===== config.mk =====
export PLATFORM = ihp-sg13g2
export DESIGN_NAME = riscuinho_ng_mem_arbiter
export DESIGN_NICKNAME = d
export VERILOG_FILES = /design/src/rtl/riscuinho_ng_pkg.sv /design/src/rtl/riscuinho_ng_rr_picker.sv /design/src/rtl/riscuinho_ng_mem_arbiter.sv
export SDC_FILE = /design/constraint.sdc
export NUM_CORES = 1
export LEC_CHECK = 0
export BUFFER_PORTS_ARGS = -buffer_cell sg13g2_buf_2
export CORE_MARGIN = 20
export CORE_UTILIZATION = 43
export DETAILED_ROUTE_END_ITERATION = 8
export GPL_TIMING_DRIVEN = 1
export PLACE_DENSITY = 0.83
export SYNTH_ARGS = -nofsm -noshare
export SYNTH_HDL_FRONTEND = slang
export SYNTH_SLANG_ARGS = --single-unit

===== constraint.sdc =====
create_clock -name clk -period 1.15 [get_ports clk]
set_input_delay 0 -clock clk [delete_from_list [all_inputs] [get_ports clk]]
set_output_delay 0 -clock clk [all_outputs]
set_load 0.1 [all_outputs]

===== src/rtl/riscuinho_ng_pkg.sv =====
// Shared types and requester indices for the riscuinho_ng memory subsystem.
package riscuinho_ng_pkg;

  typedef enum logic [1:0] {IDLE, ISSUE, WAIT, RESP} arb_state_t;

  localparam int REQ_DBG    = 0;
  localparam int REQ_LSU    = 1;
  localparam int REQ_IFETCH = 2;

endpackage


===== src/rtl/riscuinho_ng_rr_picker.sv =====
// Combinational one-hot picker: scans req starting at base and wraps around,
// returning the first set bit as a one-hot grant and as an index.
module riscuinho_ng_rr_picker #(
  parameter int N    = 3,
  parameter int ID_W = 2
) (
  input  logic [N-1:0]    req,
  input  logic [ID_W-1:0] base,
  output logic [N-1:0]    gnt,
  output logic [ID_W-1:0] id
);

  int   idx;
  logic found;

  always_comb begin
    gnt   = '0;
    id    = '0;
    idx   = 0;
    found = 1'b0;
    for (int i = 0; i < N; i++) begin
      idx = int'(base) + i;
      if (idx >= N) idx = idx - N;
      if (!found && req[idx]) begin
        found    = 1'b1;
        gnt[idx] = 1'b1;
        id       = ID_W'(idx);
      end
    end
  end

endmodule


===== src/rtl/riscuinho_ng_mem_arbiter.sv =====
// Single-outstanding arbiter in front of the unified memory. Define MEM_ARB_RR_EN
// for round-robin arbitration; otherwise the lowest requester index wins.
module riscuinho_ng_mem_arbiter
  import riscuinho_ng_pkg::*;
#(
  parameter int NUM_REQ     = 3,
  parameter int ADDR_W      = 32,
  parameter int MEM_WORDS   = 1024,
  parameter int MEM_LATENCY = 1
) (
  input  logic                         clk,
  input  logic                         rst_n,
  input  logic [NUM_REQ-1:0]           req_valid,
  output logic [NUM_REQ-1:0]           req_ready,
  input  logic [NUM_REQ-1:0]           req_we,
  input  logic [NUM_REQ*ADDR_W-1:0]    req_addr,
  input  logic [NUM_REQ*32-1:0]        req_wdata,
  input  logic [NUM_REQ*4-1:0]         req_wstrb,
  output logic [NUM_REQ-1:0]           resp_valid,
  output logic                         resp_err,
  output logic [31:0]                  resp_rdata,
  output logic                         mem_en,
  output logic                         mem_we,
  output logic [$clog2(MEM_WORDS)-1:0] mem_addr,
  output logic [31:0]                  mem_wdata,
  output logic [3:0]                   mem_wstrb,
  input  logic [31:0]                  mem_rdata,
  output arb_state_t                   dbg_state
);

  localparam int ID_W = $clog2(NUM_REQ);
  localparam int MA_W = $clog2(MEM_WORDS);
  localparam int WI_W = ADDR_W - 2;
  localparam logic [2:0] WAIT_INIT = 3'((MEM_LATENCY > 1) ? MEM_LATENCY - 2 : 0);

  // Handshake: a requester's transaction is taken on the rising edge where
  // req_valid[i] & req_ready[i]; req_ready is only offered in IDLE or RESP.
  arb_state_t          state;
  logic [NUM_REQ-1:0]  pick_gnt;
  logic [ID_W-1:0]     pick_id;
  logic [ID_W-1:0]     pick_base;
  logic [ID_W-1:0]     cmd_id;
  logic                cmd_we;
  logic                cmd_oor;
  logic                accept;
  logic [2:0]          wait_cnt;
  logic [WI_W-1:0]     sel_widx;
  logic                sel_oor;

  riscuinho_ng_rr_picker #(.N(NUM_REQ), .ID_W(ID_W)) u_picker (
    .req  (req_valid),
    .base (pick_base),
    .gnt  (pick_gnt),
    .id   (pick_id)
  );

`ifdef MEM_ARB_RR_EN
  logic [ID_W-1:0] rr_ptr;

  assign pick_base = rr_ptr;

  always_ff @(posedge clk or negedge rst_n) begin
    if (!rst_n) begin
      rr_ptr <= '0;
    end else if (accept) begin
      rr_ptr <= (int'(pick_id) == NUM_REQ - 1) ? '0 : pick_id + ID_W'(1);
    end
  end
`else
  assign pick_base = '0;
`endif

  assign req_ready  = (state == IDLE || state == RESP) ? pick_gnt : '0;
  assign accept     = |req_ready;
  assign sel_widx   = req_addr[int'(pick_id)*ADDR_W + 2 +: WI_W];
  assign sel_oor    = sel_widx >= WI_W'(MEM_WORDS);
  // Memory data arrives during RESP itself, so read data is passed straight through.
  assign resp_rdata = (state == RESP && !cmd_we && !cmd_oor) ? mem_rdata : '0;
  assign dbg_state  = state;

  always_ff @(posedge clk or negedge rst_n) begin
    if (!rst_n) begin
      state      <= IDLE;
      cmd_id     <= '0;
      cmd_we     <= 1'b0;
      cmd_oor    <= 1'b0;
      wait_cnt   <= '0;
      resp_valid <= '0;
      resp_err   <= 1'b0;
      mem_en     <= 1'b0;
      mem_we     <= 1'b0;
      mem_addr   <= '0;
      mem_wdata  <= '0;
      mem_wstrb  <= '0;
    end else begin
      resp_valid <= '0;
      resp_err   <= 1'b0;
      mem_en     <= 1'b0;
      mem_we     <= 1'b0;
      case (state)
        IDLE, RESP: begin
          if (accept) begin
            state     <= ISSUE;
            cmd_id    <= pick_id;
            cmd_we    <= req_we[pick_id];
            cmd_oor   <= sel_oor;
            mem_en    <= !sel_oor;
            mem_we    <= req_we[pick_id] && !sel_oor;
            mem_addr  <= sel_widx[MA_W-1:0];
            mem_wdata <= req_wdata[int'(pick_id)*32 +: 32];
            mem_wstrb <= req_wstrb[int'(pick_id)*4 +: 4];
          end else begin
            state <= IDLE;
          end
        end
        ISSUE: begin
          if (cmd_oor || MEM_LATENCY == 1) begin
            state              <= RESP;
            resp_valid[cmd_id] <= 1'b1;
            resp_err           <= cmd_oor;
          end else begin
            state    <= WAIT;
            wait_cnt <= WAIT_INIT;
          end
        end
        WAIT: begin
          if (wait_cnt == '0) begin
            state              <= RESP;
            resp_valid[cmd_id] <= 1'b1;
          end else begin
            wait_cnt <= wait_cnt - 3'd1;
          end
        end
        default: state <= IDLE;
      endcase
    end
  end

endmodule


# Yosys cells after proc, flatten, opt, wreduce, memory -nomap -nowiden
# Cells that the tools add are included.
op_classes:
  addsub: 2
  multipliers: 0
  div: 0
  n_lt_le_gt_ge: 4
  eq_ne: 4
  shifts: 3
  muxes: 23
  n_bitwise: 1
  reduce_logical: 18
ops:
  columns: ["cell", "count"]
  rows:
  - ["variable part select 96 x 8 -> 32 bit", 1]
  - ["variable part select 96 x 9 -> 30 bit", 1]
  - ["2-to-1 mux 32 bit", 1]
  - ["greater-or-equal comparator 30 x 11 -> 1 bit (second input constant)", 1]
  - ["2-to-1 mux 1 bit", 12]
  - ["variable part select 12 x 5 -> 4 bit", 1]
  - ["2-to-1 mux 3 bit", 3]
  - ["adder 7 x 2 -> 8 bit (second input constant)", 1]
  - ["logical AND 1 bit", 6]
  - ["less-than comparator 2 x 3 -> 1 bit (second input constant)", 2]
  - ["2-to-1 mux 2 bit", 3]
  - ["one-hot mux 2 bit (3 select lines)", 1]
  - ["one-hot mux 3 bit (2 select lines)", 1]
  - ["logical NOT 1 bit", 5]
  - ["equality test 2 bit (second input constant)", 2]
  - ["AND reduction 2 bit", 2]
  - ["logical NOT 3 bit", 1]
  - ["OR reduction 3 bit", 1]
  - ["subtractor 3 x 1 -> 3 bit (second input constant)", 1]
  - ["binary-select mux 1 bit (select 2 bit)", 1]
  - ["demux 1 bit (select 2 bit)", 1]
  - ["equality test 2 x 1 -> 1 bit (second input constant)", 1]
  - ["greater-or-equal comparator 2 x 1 -> 1 bit (second input constant)", 1]
  - ["logical NOT 2 bit", 1]
  - ["other kinds (4)", 4]
word_totals:
  reg_bits: 61
  latch_bits: 0
  mem_bits_rw: 0
  rom_bits: 0
  output_inout_bits: 89
  n_memories: 0

# Longest topological paths before layout
# Gate-level depths: netlist (run 1).
logic_depth:
  ltp_word: 14
  ltp_mapped: 8
  mapped_depth_nobuf: 6

# By module
# From an unflattened synthesis (run 1), not the netlist that was laid out.
unflattened:
  cells_unflattened: 395
  area_unflattened_um2: 6560.9
by_module_without_submodules:
  columns: ["module", "instances", "cells_each", "area_per_inst_um2", "seq_area_each_um2"]
  rows:
  - ["riscuinho_ng_mem_arbiter", 1, 382, 6446.6, 2988.3]
  - ["riscuinho_ng_rr_picker", 1, 13, 114.3, 0.0]

# Worst setup path after synthesis (run 1)
# Ideal clock, no wire load.
synth_timing:
  kind: "register to register"
  start: "register state[0] (netlist: dbg_state[0])"
  end: "register cmd_id[1]"
  setup_ns: 0.124
  arrival_time_ns: 1.748
  required_ns: 1.026
  setup_slack_ns: -0.722
  path_stages_with_launch: 6
  path_buffers: 0
  cell_sequence: "dfrbpq_1 > nand2b_2 > nor2b_2 > inv_4 > nor2_1 > nand2b_1"
synth_via:
  elab_chain_cells: 5
  word_cells_on_any_way: 7
  cone_classes: "eq/ne (1); mux (1); reduce/logical (5)"
synth_rtl:
  columns: ["item", "line_no", "source"]
  rows:
  - ["from (decl)", "riscuinho_ng_mem_arbiter.sv:38", "arb_state_t state;"]
  - ["from (signal assigned)", "riscuinho_ng_mem_arbiter.sv:83", "state <= IDLE;"]
  - ["from (signal assigned)", "riscuinho_ng_mem_arbiter.sv:103", "state <= ISSUE;"]
  - ["from (signal assigned)", "riscuinho_ng_mem_arbiter.sv:113", "state <= IDLE;"]
  - ["equality test 2 bit or logical NOT 2 bit (tied branches)", "riscuinho_ng_mem_arbiter.sv:73", "assign req_ready = (state == IDLE || state == RESP) ? pick_gnt : '0;"]
  - ["logical OR 1 bit *", "riscuinho_ng_mem_arbiter.sv:73", null]
  - ["2-to-1 mux 3 bit *", "riscuinho_ng_mem_arbiter.sv:73", null]
  - ["named net req_ready[2]", "riscuinho_ng_mem_arbiter.sv:14", "output logic [NUM_REQ-1:0] req_ready,"]
  - ["OR reduction 3 bit *", "riscuinho_ng_mem_arbiter.sv:74", "assign accept = |req_ready;"]
  - ["AND reduction 2 bit (no source line) *", null, null]
  - ["to (signal assigned)", "riscuinho_ng_mem_arbiter.sv:104", "cmd_id <= pick_id;"]
  - ["to (decl)", "riscuinho_ng_mem_arbiter.sv:42", "logic [ID_W-1:0] cmd_id;"]
# Mark *: on every way through the listed nets, which the timed path passes. The rest lies on a longest branch.
# A chain may end at the register's enable or synchronous reset.

# Worst setup path in the final report (run 1)
layout_timing:
  start: "register state[1] (netlist: dbg_state[1])"
  end: "output port resp_rdata[6]"
layout_via:
  elab_chain_cells: 4
layout_rtl:
  columns: ["item", "line_no", "source"]
  rows:
  - ["equality test 2 bit", "riscuinho_ng_mem_arbiter.sv:78", "assign resp_rdata = (state == RESP && !cmd_we && !cmd_oor) ? mem_rdata : '0;"]
  - ["logical AND 1 bit (2 in series)", "riscuinho_ng_mem_arbiter.sv:78", null]
  - ["2-to-1 mux 32 bit", "riscuinho_ng_mem_arbiter.sv:78", null]
  - ["to (decl)", "riscuinho_ng_mem_arbiter.sv:21", "output logic [31:0] resp_rdata,"]
# Every way passes these cells.

==> out/metrics.yaml, run 1 <==
run_status:
  outcome: "finished with violations"
  violations: "max-fanout violations, negative setup slack"
worst_setup_path:
  r2r-start: "dbg_state[0]"
  crit_path_max_fanout: 5
  startpoint_type: "flip-flop"
  arrival_ns: 1.20
  crit_path_start: "dbg_state[1]"
  endpoint_kind: "primary output"
  required_ns: 1.15
  path_class: "flip-flop to primary output"
detailed_routing:
  via_per_inst: 5.73
  avgRoutedWirePerCell_um: 37.4
  drt-pass1-iter-count: 4
  route.detailed.drc: 0
  routed_wl_mm: 28.7
  num_vias: 4388
  drt_iter0_drc: 270
  ant_nets: 0
cells_and_area:
  antennaDiodeCount: 0
  nNetsFinal: 1009
  layout.cells.non_filler: 766
  drive_gt1_share_pct: 55.1
  fin_area_um2: 13000
  syn_to_final_growth_pct: 87.0
  fin_util_pct: 84.9
synth:
  synth_top_area_share_pct: 42.9
  yosysUniqueCellTypes: 28
  synth.most_common_cell: "mux2_1"
  synth-seq-cells: 61
  yosys-top-cells-area: "dfrbpq_1, mux2_1, and2_1"
  syn-cell-area_um2: 6960
  yosysSeqAreaShare_pct: 42.9
  syn_inst: 322
  syn_nets: 566
  yosysWarnings: 1
  yosysTopAreaCell: "dfrbpq_1"
  ys.flop_type: "dfrbpq_1"
  syn_avg_cell_area_um2: 21.6
  synthTopCellsByCount: "mux2_1, dfrbpq_1, and2_1"
clock_network:
  cts_buffers: 17
  clkTransAtPathRegs_ns: 0.03
  clk_path_buf_depth: 2
  htreeDepth: 4
  clkLatencyLatePin_ns: 0.33
  cts_tree: "done"
  root_buffer: "buf_4"
  cts.sinks: 61
grt:
  grt_start_max_net_pins: 17
  grt_pass1_vias: 4388
  antenna_found_initial: 0
  track_usage_pct: 13.0
  grt-ovfl-total: 0
  grt_pass1_wl_mm: 39.1
pwr:
  ir_worst_vdd_uv: 17600
  pwr-share-clk_pct: 12.5
  powerDensity_nw_per_um2: 1030
  power_mw: 13.4
  p_sw_mw: 5.52
  switching_share_pct: 41.3
  seqPwrFrac_pct: 33.9
  internal_power_mw: 7.84
  combPwrFrac_pct: 53.6
  p_leak_nw: 336
worst_hold_path:
  hp-start: "req_wdata[52]"
  hold_path_class: "input port to flip-flop"
timing:
  period_needed_ns: 1.20
  min_period_over_period_pct: 104
  finalHoldViolCount: 0
  timing.fmax_mhz: 833
  drv_fanout: 1
  slew_viol_final: 0
  max_slew_margin_pct: 87.8
  rsz0062_at_grt: "true"
  tns_ns: -1.81
  worst_pin_slew_ns: 0.307
  finClkSkew_ns: 0.00458
  hold_ws_ns: 0.0387
  setup_ws_ns: -0.0506
  finalSetupViolations: 66
die:
  core_area_um2: 15300
  taps: 0
  rows: 32
  fp.dieW_um: 167
  die_h_um: 167
  dieArea_um2: 28000
  pin_count: 333
  initial_core_util_pct: 45.4
placed_design:
  place_inst: 673
  place_area_um2: 11200
  placement.io_buffers: 326
  gp_congestion: 0.646
  post-place-ws_ns: -0.120
  place_hpwl_mm: 21.4
flow_run:
  maxCapViolCount: 0
[metal layers]
| layer | wire length (µm) | GRT usage (%) |
|---|---|---|
| Metal2 | 15700 | 34.0 |
| Metal3 | 11700 | 18.9 |
| Metal4 | 1190 | 0.975 |
| Metal5 | 32 | 0 |
[critical path, stage by stage, from the launching register on]
cell      delay [ns]
dfrbpq_2        0.21
nand2_2         0.05
nor3_2          0.16
buf_8           0.14
buf_8           0.08
and2_2          0.12
buf_16          0.10
[timing repair]
| action | in CTS | in global routing |
|---|---|---|
| pin swaps | 25 | 7 |
| endpoints found under the setup margin | 34 | 82 |
| resized for setup | 46 | 18 |
| hold buffers | 52 | 0 |
| setup buffers | 6 | 15 |
| endpoints found under the hold margin | 54 | 0 |
[cell usage in the layout, fill, tap and decap left out]
cell,netlist,layout
nor2_2,1,2
buf_2,6,307
a22oi_1,1,1
nor3_1,8,7
and4_1,3,3
a21o_1,1,1
dlygate4sd3_1,0,52
buf_1,3,32
and2_1,35,4
o21ai_1,4,4
nand2_1,4,3
and2_2,0,31
nor2_1,4,3
nor4_1,15,15
dfrbpq_2,0,2
nand2_2,1,2
buf_4,2,1
nand2b_2,1,1
nor2b_1,3,2
buf_16,5,40
mux2_1,141,141
or3_1,1,1
buf_8,5,30
inv_4,1,1
dfrbpq_1,61,59
a21oi_1,3,2
nor3_2,1,2
a21oi_2,0,1
or4_1,4,4
inv_1,5,8
nor2b_2,1,2
nand2b_1,2,2
[path summary, 6_finish.rpt]
check                                     end  slack (ns)  cells past startpoint
worst max register to register  mem_wdata[26]       -0.05                      9
worst min-delay path            mem_wdata[20]        0.04                      4
min in group asynchronous            resp_err        0.33                      2
max in group asynchronous       mem_wdata[15]        0.37                      4
worst max-delay path            resp_rdata[6]       -0.05                      6
worst min register to register  mem_wdata[16]        0.31                      1
[layout make-up]
type | count | area (µm²)
multi-input combinational | 234 | 3560
fill | 443 | 2320
inverter | 6 | 38.1
clock buffer | 17 | 392
timing repair buffer | 445 | 6010
sequential | 61 | 2990
clock inverter | 3 | 16.3
[sequential cells by signal, indices dropped and copies added, names as in the netlist]
register / flops
mem_wdata: 32
resp_err: 1
wait_cnt: 3
mem_we: 1
mem_wstrb: 4
mem_en: 1
dbg_state: 2
cmd_oor: 1
cmd_id: 2
resp_valid: 3
mem_addr: 10
cmd_we: 1
[power groups by stage]
stage | Sequential (mW) | Clock, mW | Combinational, mW
global placement | 4.51 | 0 | 6.20
CTS | 4.51 | 1.67 | 6.50
detailed placement | 4.55 | 0 | 6.30
finish | 4.53 | 1.67 | 7.16
global route | 4.59 | 1.78 | 7.36
floorplan | 7.52 | 0 | 2.07
[cell families after synthesis]
logic type	share of synthesized area, %
DFF	42.9
and+or+nand+nor	12.0
AOI/OAI and AO/OA	1.25
muxes	36.8
buffers and inverters	7.01
No activity file was read; power rests on OpenSTA's default activity.
==> run 2: changes to the inputs <==
--- a/config.mk
+++ b/config.mk
@@ -8,6 +8,7 @@
 export BUFFER_PORTS_ARGS = -buffer_cell sg13g2_buf_2
 export CORE_MARGIN = 20
 export CORE_UTILIZATION = 43
+export CTS_BUF_LIST = sg13g2_buf_2
 export DETAILED_ROUTE_END_ITERATION = 8
 export GPL_TIMING_DRIVEN = 1
 export PLACE_DENSITY = 0.83
==> run 2 against run 1 <==
Core utilization fell by 3.0 points. Largest power group unchanged. Sequential share of layout area rose by 0.85 points. Total power fell by 10%. Clock power fell by 54%. Clock skew rose by 0.0030 ns. Setup slack improved by 0.029 ns. The flow still finishes with violations (max-fanout violations, negative setup slack). Worst hold slack improved by 0.011 ns. Die area did not move. Wire length fell by 4.4%. Final cell count fell by 1.3%. Critical path depth rose by 3. Global-route usage fell by 0.29 points.
==> out/metrics.yaml, run 2 (same netlist as run 1, synthesis figures left out) <==
cells_and_area:
  top_regs: "mem_wdata: 32 flops, mem_addr: 10 flops, mem_wstrb: 4 flops"
  final_cell_mix: "buf_2, mux2_1, dfrbpq_1, dlygate4sd3_1, buf_16"
  regArea_um2: 2990
  nNetsFinal: 999
  antennaDiodeCount: 0
  syn_to_final_growth_pct: 80.3
  largest_reg_flops: 32
  largest-register: "mem_wdata"
  drive_gt1_share_pct: 55.3
  final_common_cell: "buf_2"
  fin_area_um2: 12500
  fill_cells: 491
  multi_input_area_um2: 3550
pwr:
  combPwrFrac_pct: 55.9
  p_sw_mw: 5.25
  p_leak_nw: 349
  internal_power_mw: 6.73
  switching_share_pct: 43.8
  powerDensity_nw_per_um2: 955
  ir_worst_vdd_uv: 16700
  seqPwrFrac_pct: 37.6
  pwr-share-clk_pct: 6.5
die:
  pin_count: 333
  fp.dieW_um: 167
  rows: 32
  die_h_um: 167
  core_area_um2: 15300
  initial_core_util_pct: 45.4
  dieArea_um2: 28000
  taps: 0
placed_design:
  place_hpwl_mm: 21.4
  gp_congestion: 0.646
  place_area_um2: 11200
  placement.io_buffers: 326
worst_setup_path:
  ff2ff_setup_slack_ns: -0.02
  startpoint_type: "flip-flop"
  path_common_cell: "buf_8"
  arrival_ns: 1.36
  crit_path_max_fanout: 8
  slowest_stage: "dfrbpq_2"
  path_class: "flip-flop to flip-flop"
  rr_worst_depth: 9
  timing.rr.end: "mem_wdata[10]"
  crit_path_start: "dbg_state[0]"
  required_ns: 1.34
  critPathMaxStageDelay_ns: 0.20
  r2r-start: "dbg_state[0]"
  crit_chain: "buf_1 -> nor2b_2 -> nor2b_2 -> inv_4 -> nor2_2 -> buf_8 -> buf_8 -> buf_8 -> mux2_1"
  cpLargestDelayFamily: "buffers and inverters"
  endpoint_kind: "flip-flop"
  path_buf_inv: 5
clock_network:
  root_buffer: "buf_2"
  clk_path_buf_depth: 2
  clkLatencyLatePin_ns: 0.32
  cts.sinks: 61
  cts_tree: "done"
  cts_buffers: 17
  htreeDepth: 4
  clkTransAtPathRegs_ns: 0.06
timing:
  min_period_over_period_pct: 102
  finClkSkew_ns: 0.00761
  rsz0062_at_grt: "true"
  slew_viol_final: 0
  hold_ws_ns: 0.0494
  tns_ns: -0.136
  setup_ws_ns: -0.0216
  drv_fanout: 1
  worst_pin_slew_ns: 0.295
  finalSetupViolations: 13
  finalHoldViolCount: 0
  timing.fmax_mhz: 854
  max_slew_margin_pct: 88.2
  period_needed_ns: 1.17
run_status:
  violations: "max-fanout violations, negative setup slack"
  outcome: "finished with violations"
worst_hold_path:
  hold_path_class: "input port to flip-flop"
  hp-start: "req_wdata[52]"
  min_to: "mem_wdata[20]"
  hold_path_depth: 4
grt:
  grt_pass1_vias: 4326
  track_usage_pct: 12.7
  grt-ovfl-total: 0
  grt_start_max_net_pins: 17
  grt_pass1_wl_mm: 38.6
  antenna_found_initial: 0
flow_run:
  maxCapViolCount: 0
detailed_routing:
  ant_nets: 0
  num_vias: 4279
  avgRoutedWirePerCell_um: 36.3
  wl_metal2_mm: 14.9
  route.detailed.drc: 0
  via_per_inst: 5.66
  drt_iter0_drc: 306
  drt-pass1-iter-count: 4
  wl_metal4_mm: 1.26
  routed_wl_mm: 27.4
  metal3WireLength_mm: 11.2
-- run 2: final cells by class --
class / instances / share of cell area, %
clock buffers: 17 / 1.23
clock inverters: 3 / 0.130
inverters: 6 / 0.304
multi-input cells: 234 / 28.3
flip-flops and latches: 61 / 23.8
repair buffers: 435 / 46.2
-- run 2: power by group through the flow --
stage	registers [mW]	logic, mW	clock network [mW]
global route	4.56	6.91	0.883
detailed placement	4.55	6.30	0
CTS	4.49	6.49	0.784
global placement	4.51	6.20	0
floorplan	7.52	2.07	0
finish	4.51	6.70	0.776
-- run 2: worst max path at each step --
stage	endpoint	slack (ns)	cells after the start
global route	resp_rdata[16]	-0.11	6
detailed placement	cmd_oor	-0.12	8
CTS	resp_rdata[19]	-0.02	6
global placement	cmd_oor	-0.01	8
floorplan	cmd_id[1]	-0.17	5
finish	mem_wdata[10]	-0.02	9
-- run 2: tightest hold or removal path: cells and delay by family --
kind / cells / cell delay, ns
multiplexers: 3 / 0.25
buffers and inverters: 1 / 0.05
-- run 2: metrics by stage --
step | power [mW] | util [%] | setup slack [ns] | instances
floorplan | 9.59 | - | -0.173 | 322
global placement | 10.7 | 73.0 | -0.0111 | 672
detailed placement | 10.8 | 73.1 | -0.120 | 673
CTS | 11.8 | 81.2 | -0.0172 | 752
global route | 12.4 | 81.9 | -0.107 | 756
finish | 12.0 | 81.9 | -0.0216 | 756
-- run 2: layer usage --
layer,GRT usage [%],up-vias,part of all wire [%]
Metal1,-,2077,-
Metal2,33.3,2025,54
Metal3,18.7,177,41
Metal4,0.543,0,4.6
Metal5,0,-,0
-- run 2: repair_timing --
| action | CTS | global route |
|---|---|---|
| hold endpoints to repair | 54 | 0 |
| pin swaps | 30 | 4 |
| setup buffers | 7 | 4 |
| gates cloned | 0 | 0 |
| endpoints found under the setup margin | 34 | 74 |
| resized for setup | 46 | 10 |
| hold buffers | 52 | 0 |
